<file path="config.mk">
export PLATFORM = ihp-sg13g2
export DESIGN_NAME = switch_debouncer
export DESIGN_NICKNAME = d
export VERILOG_FILES = /design/src/rtl/switch_debounce_pkg.sv /design/src/rtl/debounce_channel.sv /design/src/rtl/switch_debouncer.sv
export SDC_FILE = /design/constraint.sdc
export NUM_CORES = 1
export LEC_CHECK = 0
export BUFFER_PORTS_ARGS = -buffer_cell sg13g2_buf_2
export CELL_PAD_IN_SITES_DETAIL_PLACEMENT = 1
export CELL_PAD_IN_SITES_GLOBAL_PLACEMENT = 2
export CORE_MARGIN = 20
export CORE_UTILIZATION = 46
export DETAILED_ROUTE_END_ITERATION = 8
export MAX_ROUTING_LAYER = Metal4
export PLACE_DENSITY_LB_ADDON = 0.25
export SLEW_MARGIN = 30
export SYNTH_ARGS = -nofsm -noshare
export SYNTH_HDL_FRONTEND = slang
export SYNTH_SLANG_ARGS = --single-unit
export TNS_END_PERCENT = 5
</file>
<file path="constraint.sdc">
create_clock -name clock -period 2.5 [get_ports clock]
set_input_delay 0.5 -clock clock [delete_from_list [all_inputs] [get_ports clock]]
set_output_delay 0.5 -clock clock [all_outputs]
set_load 0.05 [all_outputs]
</file>
<file path="src/rtl/switch_debounce_pkg.sv">
// Shared types and default parameter values for the switch debouncer.
package switch_debounce_pkg;

   typedef enum logic {
      DB_STABLE  = 1'b0,
      DB_PENDING = 1'b1
   } db_state_t;

   localparam int DEFAULT_NUM_SW        = 3;
   localparam int DEFAULT_STABLE_CYCLES = 500000;
   localparam int DEFAULT_SYNC_STAGES   = 2;

endpackage

</file>
<file path="src/rtl/debounce_channel.sv">
// One switch channel: input synchroniser, debounce FSM with saturating counter.
// Optional registered edge pulses when DEBOUNCE_EDGE_OUT_EN is defined.
module debounce_channel
   import switch_debounce_pkg::*;
#(
   parameter int STABLE_CYCLES = DEFAULT_STABLE_CYCLES,
   parameter int SYNC_STAGES   = DEFAULT_SYNC_STAGES,
   parameter bit SW_INVERT     = 1'b0
) (
   input  logic clock,
   input  logic reset,
   input  logic switch_in,
`ifdef DEBOUNCE_EDGE_OUT_EN
   output logic switch_rise,
   output logic switch_fall,
`endif
   output logic switch_stable
);

   localparam int               CNT_W   = $clog2(STABLE_CYCLES + 1);
   localparam logic [CNT_W-1:0] CNT_MAX = CNT_W'(STABLE_CYCLES);
   localparam logic [CNT_W-1:0] CNT_ONE = CNT_W'(1);

   logic [SYNC_STAGES-1:0] r_sync;
   logic                   w_in;
   logic                   w_sync;
   db_state_t              r_state;
   db_state_t              w_state_nxt;
   logic [CNT_W-1:0]       r_cnt;
   logic [CNT_W-1:0]       w_cnt_nxt;
   logic                   r_stable;
   logic                   w_stable_nxt;

   assign w_in   = switch_in ^ SW_INVERT;
   assign w_sync = r_sync[SYNC_STAGES-1];

   always_ff @(posedge clock) begin
      if (reset) begin
         r_sync   <= '0;
         r_state  <= DB_STABLE;
         r_cnt    <= '0;
         r_stable <= 1'b0;
      end else begin
         r_sync   <= {r_sync[SYNC_STAGES-2:0], w_in};
         r_state  <= w_state_nxt;
         r_cnt    <= w_cnt_nxt;
         r_stable <= w_stable_nxt;
      end
   end

   // Counter saturates at CNT_MAX: the cycle after reaching it is the acceptance cycle.
   always_comb begin
      w_state_nxt  = r_state;
      w_cnt_nxt    = r_cnt;
      w_stable_nxt = r_stable;
      case (r_state)
         DB_STABLE: begin
            if (w_sync != r_stable) begin
               w_state_nxt = DB_PENDING;
               w_cnt_nxt   = CNT_ONE;
            end else begin
               w_cnt_nxt = '0;
            end
         end
         DB_PENDING: begin
            if (w_sync == r_stable) begin
               w_state_nxt = DB_STABLE;
               w_cnt_nxt   = '0;
            end else if (r_cnt < CNT_MAX) begin
               w_cnt_nxt = r_cnt + CNT_ONE;
            end else begin
               w_stable_nxt = w_sync;
               w_cnt_nxt    = '0;
               w_state_nxt  = DB_STABLE;
            end
         end
         default: begin
            w_state_nxt = DB_STABLE;
            w_cnt_nxt   = '0;
         end
      endcase
   end

   assign switch_stable = r_stable;

`ifdef DEBOUNCE_EDGE_OUT_EN
   logic r_rise;
   logic r_fall;

   // Registered alongside r_stable so a pulse coincides with the first cycle of the new level.
   always_ff @(posedge clock) begin
      if (reset) begin
         r_rise <= 1'b0;
         r_fall <= 1'b0;
      end else begin
         r_rise <= w_stable_nxt & ~r_stable;
         r_fall <= ~w_stable_nxt & r_stable;
      end
   end

   assign switch_rise = r_rise;
   assign switch_fall = r_fall;
`endif

endmodule

</file>
<file path="src/rtl/switch_debouncer.sv">
// Debounces NUM_SW raw switches into clock-domain levels; one independent channel per switch.
// Edge pulse outputs exist only when DEBOUNCE_EDGE_OUT_EN is defined.
module switch_debouncer
   import switch_debounce_pkg::*;
#(
   parameter int NUM_SW        = DEFAULT_NUM_SW,
   parameter int STABLE_CYCLES = DEFAULT_STABLE_CYCLES,
   parameter int SYNC_STAGES   = DEFAULT_SYNC_STAGES,
   parameter bit SW_INVERT     = 1'b0
) (
   input  logic              clock,
   input  logic              reset,
   input  logic [NUM_SW-1:0] switch_in,
`ifdef DEBOUNCE_EDGE_OUT_EN
   output logic [NUM_SW-1:0] switch_rise,
   output logic [NUM_SW-1:0] switch_fall,
`endif
   output logic [NUM_SW-1:0] switch_stable
);

   for (genvar g = 0; g < NUM_SW; g++) begin : g_ch
      debounce_channel #(
         .STABLE_CYCLES (STABLE_CYCLES),
         .SYNC_STAGES   (SYNC_STAGES),
         .SW_INVERT     (SW_INVERT)
      ) u_ch (
         .clock         (clock),
         .reset         (reset),
         .switch_in     (switch_in[g]),
`ifdef DEBOUNCE_EDGE_OUT_EN
         .switch_rise   (switch_rise[g]),
         .switch_fall   (switch_fall[g]),
`endif
         .switch_stable (switch_stable[g])
      );
   end

endmodule

</file>
==> results of run 1 <==
worst paths after layout:
| path | from | end |
|---|---|---|
| max | g_ch[2].u_ch.r_cnt[1] | g_ch[2].u_ch.r_cnt[16] |
| min reg2reg | g_ch[0].u_ch.r_sync[0] | g_ch[0].u_ch.r_sync[1] |
| max reg2reg | g_ch[2].u_ch.r_cnt[1] | g_ch[2].u_ch.r_cnt[16] |
| min | g_ch[0].u_ch.r_sync[0] | g_ch[0].u_ch.r_sync[1] |
through the flow:
step / power (W) / instances / util [%]
after detailed placement: 0.001541 / 430 / 51.89
final: 0.002331 / 458 / 55.29
after global routing: 0.002401 / 458 / 55.29
after CTS: 0.002349 / 458 / 55.29
after floorplan: 0.001536 / 425 / -
after global placement: 0.001541 / 430 / 51.89
power by group through the flow:
stage | clock network (W) | logic (W) | registers (W)
global placement | 0 | 0.0000230 | 0.00152
floorplan | 0 | 0.0000193 | 0.00152
finish | 0.000803 | 0.0000255 | 0.00150
global route | 0.000870 | 0.0000294 | 0.00150
detailed placement | 0 | 0.0000233 | 0.00152
CTS | 0.000824 | 0.0000234 | 0.00150
registers in the layout (all words and copies together), names as in the netlist:
| name | count |
|---|---|
| g_ch.u_ch.switch_stable | 3 |
| g_ch.u_ch.r_state | 3 |
| g_ch.u_ch.r_cnt | 57 |
| g_ch.u_ch.r_sync | 6 |
layer usage:
layer	share of wire, %	vias up	GRT usage (%)	wire [um]
Metal5	0	-	-	0
Metal4	0.66	0	0	67
Metal3	39	15	8.681	3985
Metal2	60	1203	16.81	6117
Metal1	-	1428	-	-
cells by family (layout without fill, tap and decap cells):
| logic type | count (synthesis) | in the layout | share of synthesized area [%] |
|---|---|---|---|
| and+or+nand+nor | 177 | 177 | 26.80 |
| DFF | 69 | 69 | 53.17 |
| xor gates and xnor gates | 47 | 47 | 10.73 |
| buffers and inverters | 37 | 70 | 3.881 |
| AOI/OAI and AO/OA | 19 | 19 | 3.282 |
| muxes | 7 | 7 | 2.026 |
| other | 1 | 69 | 0.1142 |
final cells by class:
type,instances,area share [%]
Clock buffer,17,5.337
Clock inverter,11,0.8154
Inverter,17,1.260
Multi-Input combinational cell,250,37.09
Sequential cell,69,46.03
Tie cell,69,6.820
Timing Repair Buffer,25,2.644
synthesized netlist by cell type, types with 10 or more instances:
| master | instances |
|---|---|
| sg13g2_dfrbpq_1 | 69 |
| sg13g2_nor2b_1 | 15 |
| sg13g2_inv_1 | 17 |
| sg13g2_nand4_1 | 13 |
| sg13g2_nor4_1 | 20 |
| sg13g2_xnor2_1 | 34 |
| sg13g2_nand2_1 | 11 |
| sg13g2_nor3_1 | 63 |
| sg13g2_buf_1 | 15 |
| sg13g2_nor2_1 | 10 |
| sg13g2_nand3_1 | 15 |
| sg13g2_a21oi_1 | 10 |
| sg13g2_xor2_1 | 13 |
worst register-to-register path, stage by stage (launching register included):
cell and delay [ns]:
sg13g2_dfrbpq_1 0.23, sg13g2_nand4_1 0.19, sg13g2_buf_1 0.19, sg13g2_nor4_1 0.29
sg13g2_mux2_1 0.23, sg13g2_nor4_1 0.13
==> impl_metrics.env, run 1 <==
export IMPL_placement_cell_area_sq_um=6891
export IMPL_final_design_area_no_fill_sq_um=7343
export IMPL_critical_path_arrival_ns=1.58
export IMPL_nWellTaps=0
export IMPL_synthesized_cell_area_sq_um=6358
export IMPL_synthFlopType="sg13g2_dfrbpq_1"
export IMPL_dr_pass1_iters=4
export IMPL_cp_num_cells=5
export IMPL_crit_chain="nand4_1 > buf_1 > nor4_1 > mux2_1 > nor4_1"
export IMPL_cts_sinks=69
export IMPL_seqCellArea_sq_um=3380
export IMPL_mostFrequentLayoutCells="69 x sg13g2_dfrbpq_1, 69 x sg13g2_tiehi, 63 x sg13g2_nor3_1"
export IMPL_die_x_um=157.6
export IMPL_setup_reg_to_reg_worst_slack_ns=1.10
export IMPL_vdd_ir_drop_max_v=0.003360
export IMPL_dpl_hpwl_um=7395
export IMPL_placement_io_buffers=7
export IMPL_multi_input_area_sq_um=2723
export IMPL_synth_top_cell_area_share_pct=53.17
export IMPL_worstHoldPathType="reg2reg"
export IMPL_cts_resized_gates=0
export IMPL_share_seq_of_total_power_pct=64.5
export IMPL_viasPerCell=5.777
export IMPL_worstPathRequired_ns=2.68
export IMPL_finish_net_count=454
export IMPL_io_pin_count=8
export IMPL_hold_depth=1
export IMPL_drv_cap=0
export IMPL_setup_tns_final_ns=0
export IMPL_power_combinational_fraction_pct=1.1
export IMPL_cp_num_buf_inv=1
export IMPL_worstSkewPairLatency_ns=0.33
export IMPL_netlist_cell_type_count=30
export IMPL_route_detailed_wl_per_inst_um=22.21
export IMPL_critical_path_slowest_cell="sg13g2_nor4_1"
export IMPL_chipHeight_um=157.6
export IMPL_crit_start_category="register"
export IMPL_violated_checks="fanout limit"
export IMPL_relSlewSlack_pct=84.29
export IMPL_final_setup_violating_endpoints=0
export IMPL_ys_seq_area_share_pct=53.17
export IMPL_cts_root_buffer_cell="sg13g2_buf_4"
export IMPL_pin_count_of_the_biggest_net_entering_global_routing=17
export IMPL_synth_area_leaders="sg13g2_dfrbpq_1 53%, sg13g2_nor3_1 9.0%, sg13g2_xnor2_1 7.8%, sg13g2_nor4_1 3.4%, sg13g2_xor2_1 3.0%"
export IMPL_cts_path_max_buffers=2
export IMPL_synth_area_leader_cell="sg13g2_dfrbpq_1"
export IMPL_drv_fanout=1
export IMPL_share_clk_of_total_power_pct=34.5
export IMPL_detail_route_antenna_nets=0
export IMPL_end_kind="register"
export IMPL_fillers=884
export IMPL_antenna_diode_count=0
export IMPL_post_route_period_util_pct=55.86
export IMPL_whs_ns=0.2610
export IMPL_clock_skew_final_ns=0.005266
export IMPL_run_status="finished, violations left"
export IMPL_postSynthAreaPerCell_sq_um=17.81
export IMPL_postCtsHoldBufs=0
export IMPL_core_rowCount=30
export IMPL_layout_drive_gt1_share_pct=6.769
export IMPL_initial_utilization_pct=47.87
export IMPL_timing_final_max_slew_violations=0
export IMPL_worstPathMaxFanout=8
export IMPL_setup_repair_after_global_routing_missed_its_margin="false"
export IMPL_wire_length_of_the_first_global_routing_pass_um=17210
export IMPL_peak_clock_frequency_supported_by_timing_mhz=716.0
export IMPL_grt_antenna_before_repair=0
export IMPL_timing_final_ws_setup_ns=1.103
export IMPL_worstRegToRegCells=5
export IMPL_number_of_setup_buffers_added_after_cts=0
export IMPL_wl_um=10170
export IMPL_p_int_w=0.002002
export IMPL_h_tree_depth=4
export IMPL_power_leakage_nw=355.1
export IMPL_flow_area_growth_from_synthesis_pct=15.50
export IMPL_pre_cts_ws_ns=1.051
export IMPL_clk_pin_slew_worst_paths_ns=0.03
export IMPL_routed_via_count=2646
export IMPL_remaining_drc_errors=0
export IMPL_critical_path_top_delay_family="simple AND/OR/NAND/NOR gates"
export IMPL_die_area_sq_um=24830
export IMPL_worst_pin_slew_ns=0.3939
export IMPL_grt_pass1_vias=2800
export IMPL_grt_total_usage_pct=8.513
export IMPL_gr_total_overflow=0
export IMPL_cpPeakStageDelay_ns=0.29
export IMPL_power_switching_w=0.0003289
export IMPL_hold_violations=0
export IMPL_final_min_clock_period_ns=1.397
export IMPL_path_class="reg2reg"
export IMPL_cts_inserted_buffers=17
export IMPL_routabilityCongestion=0.5823
export IMPL_mapped_cells=357
export IMPL_cellPowerDensity_nw_per_um2=317.5
export IMPL_synth_warnings=1
export IMPL_tritoncts="done"
export IMPL_crit_path_frequent_cell="sg13g2_nor4_1"
export IMPL_dr_first_iter_drc_count=129
export IMPL_synth_ff_latch_count=69
export IMPL_core_area_sq_um=13280
export IMPL_power_share_switching_pct=14.11
Note: power is estimated with default switching activity, not from simulation.
==> run 2: changes to the inputs <==
- CORE_UTILIZATION: 46 -> 39
- clock period: 2.5 -> 1.2 ns (I/O delays scaled with it)
==> impl_metrics.env, run 2 (same netlist as run 1, synthesis figures left out) <==
export IMPL_remaining_drc_errors=0
export IMPL_worstPathMaxFanout=4
export IMPL_final_min_clock_period_ns=1.193
export IMPL_peak_clock_frequency_supported_by_timing_mhz=837.9
export IMPL_h_tree_depth=4
export IMPL_crit_chain="nand4_1 > nor4_1 > mux2_1 > nor4_1"
export IMPL_detail_route_antenna_nets=0
export IMPL_layout_drive_gt1_share_pct=10.16
export IMPL_cellPowerDensity_nw_per_um2=637.2
export IMPL_detailroute_wirelength_metal4_um=9
export IMPL_hold_violations=0
export IMPL_cts_path_max_buffers=2
export IMPL_setup_repair_after_global_routing_missed_its_margin="true"
export IMPL_wl_um=10300
export IMPL_pin_count_of_the_biggest_net_entering_global_routing=17
export IMPL_chipHeight_um=167.7
export IMPL_nWellTaps=0
export IMPL_end_kind="register"
export IMPL_io_pin_count=8
export IMPL_cts_inserted_buffers=17
export IMPL_routed_via_count=2694
export IMPL_cts_sinks=69
export IMPL_mostFrequentLayoutCells="69 x sg13g2_dfrbpq_1, 69 x sg13g2_tiehi, 63 x sg13g2_nor3_1"
export IMPL_dr_first_iter_drc_count=87
export IMPL_dpl_hpwl_um=7740
export IMPL_clk_pin_slew_worst_paths_ns=0.03
export IMPL_power_leakage_nw=494.2
export IMPL_routabilityCongestion=0.5789
export IMPL_max_flop_register="g_ch.u_ch.r_cnt"
export IMPL_cts_root_buffer_cell="sg13g2_buf_4"
export IMPL_wl_metal2_um=5869
export IMPL_worst_pin_slew_ns=0.2620
export IMPL_crit_start_category="register"
export IMPL_setup_tns_final_ns=0
export IMPL_worst_r2r_startpoint="g_ch[1].u_ch.r_cnt[6]"
export IMPL_layout_top_registers="g_ch.u_ch.r_cnt x57, g_ch.u_ch.r_sync x6"
export IMPL_worst_hold_startpoint="switch_in[2]"
export IMPL_antenna_diode_count=0
export IMPL_crit_start="g_ch[1].u_ch.r_cnt[6]"
export IMPL_metal3_wirelength_um=4417
export IMPL_viasPerCell=5.476
export IMPL_worstSkewPairLatency_ns=0.33
export IMPL_vdd_ir_drop_max_v=0.007876
export IMPL_largest_register_ff_count=57
export IMPL_wire_length_of_the_first_global_routing_pass_um=17660
export IMPL_initial_utilization_pct=40.07
export IMPL_drv_cap=0
export IMPL_clock_skew_final_ns=0.004002
export IMPL_worstHoldPathType="in2reg"
export IMPL_dr_pass1_iters=4
export IMPL_critical_path_arrival_ns=1.38
export IMPL_relSlewSlack_pct=89.55
export IMPL_die_x_um=167.7
export IMPL_tritoncts="done"
export IMPL_critical_path_top_delay_family="simple AND/OR/NAND/NOR gates"
export IMPL_violated_checks="fanout limit"
export IMPL_gr_total_overflow=0
export IMPL_drv_fanout=1
export IMPL_grt_pass1_vias=3020
export IMPL_final_util_pct=48.39
export IMPL_worstPathRequired_ns=1.38
export IMPL_run_status="finished, violations left"
export IMPL_core_area_sq_um=15870
export IMPL_crit_path_frequent_cell="sg13g2_nor4_1"
export IMPL_route_detailed_wl_per_inst_um=20.93
export IMPL_finish_net_count=488
export IMPL_placement_io_buffers=7
export IMPL_post_route_period_util_pct=99.45
export IMPL_cpPeakStageDelay_ns=0.26
export IMPL_die_area_sq_um=28120
export IMPL_flow_area_growth_from_synthesis_pct=20.78
export IMPL_final_setup_violating_endpoints=0
export IMPL_grt_antenna_before_repair=0
export IMPL_cp_num_buf_inv=0
export IMPL_grt_total_usage_pct=7.501
export IMPL_critical_path_slowest_cell="sg13g2_nand4_1"
export IMPL_timing_final_max_slew_violations=0
export IMPL_core_rowCount=33
export IMPL_path_class="reg2reg"
run 2: stage by stage:
stage	hold slack, ns	total power (W)	worst slack, ns	area (sq um)	cells
2_1_floorplan	0.2464	0.003200	0.07590	6851	425
3_3_place_gp	0.2515	0.003212	0.02837	7134	462
3_5_place_dp	0.2509	0.003213	0.00004641	7134	462
4_1_cts	0.04385	0.004929	0.006297	7593	491
5_1_grt	0.02497	0.005044	-0.06465	7679	492
6_report	0.05938	0.004893	0.006574	7679	492
run 2: area by class of cell:
type	count	area, sq um
fill	1091	8188
sequential	69	3380
multi-input combinational	250	2796
tie	69	500.8
timing repair buffer	59	457.2
clock buffer	17	391.9
inverter	17	92.53
clock inverter	11	59.88
run 2: layer usage:
metal | GRT usage (%) | share of wire (%) | vias to the layer above
Metal1 | - | - | 1503
Metal2 | 14.10 | 57 | 1185
Metal3 | 8.191 | 43 | 6
Metal4 | 0 | 0.087 | 0
Metal5 | - | 0 | -
run 2: final timing paths:
check        depth (start not counted)  slack [ns]                     end
max reg2reg                          4       0.007  g_ch[1].u_ch.r_cnt[17]
min reg2reg                          1        0.26  g_ch[0].u_ch.r_sync[1]
max                                  4       0.007  g_ch[1].u_ch.r_cnt[17]
min                                  2        0.06  g_ch[2].u_ch.r_sync[0]
run 2: repair_timing:
action	in CTS	in global routing
setup buffers	1	1
pin swaps	2	7
hold buffers	0	0
setup endpoints to repair	3	43
resized for setup	0	13
run 2: power breakdown:
| part | internal, W | switching, W | total [W] |
|---|---|---|---|
| sequential | 0.00312 | 0.00000415 | 0.00313 |
| clock | 0.00103 | 0.000678 | 0.00171 |
| combinational | 0.0000164 | 0.0000383 | 0.0000547 |
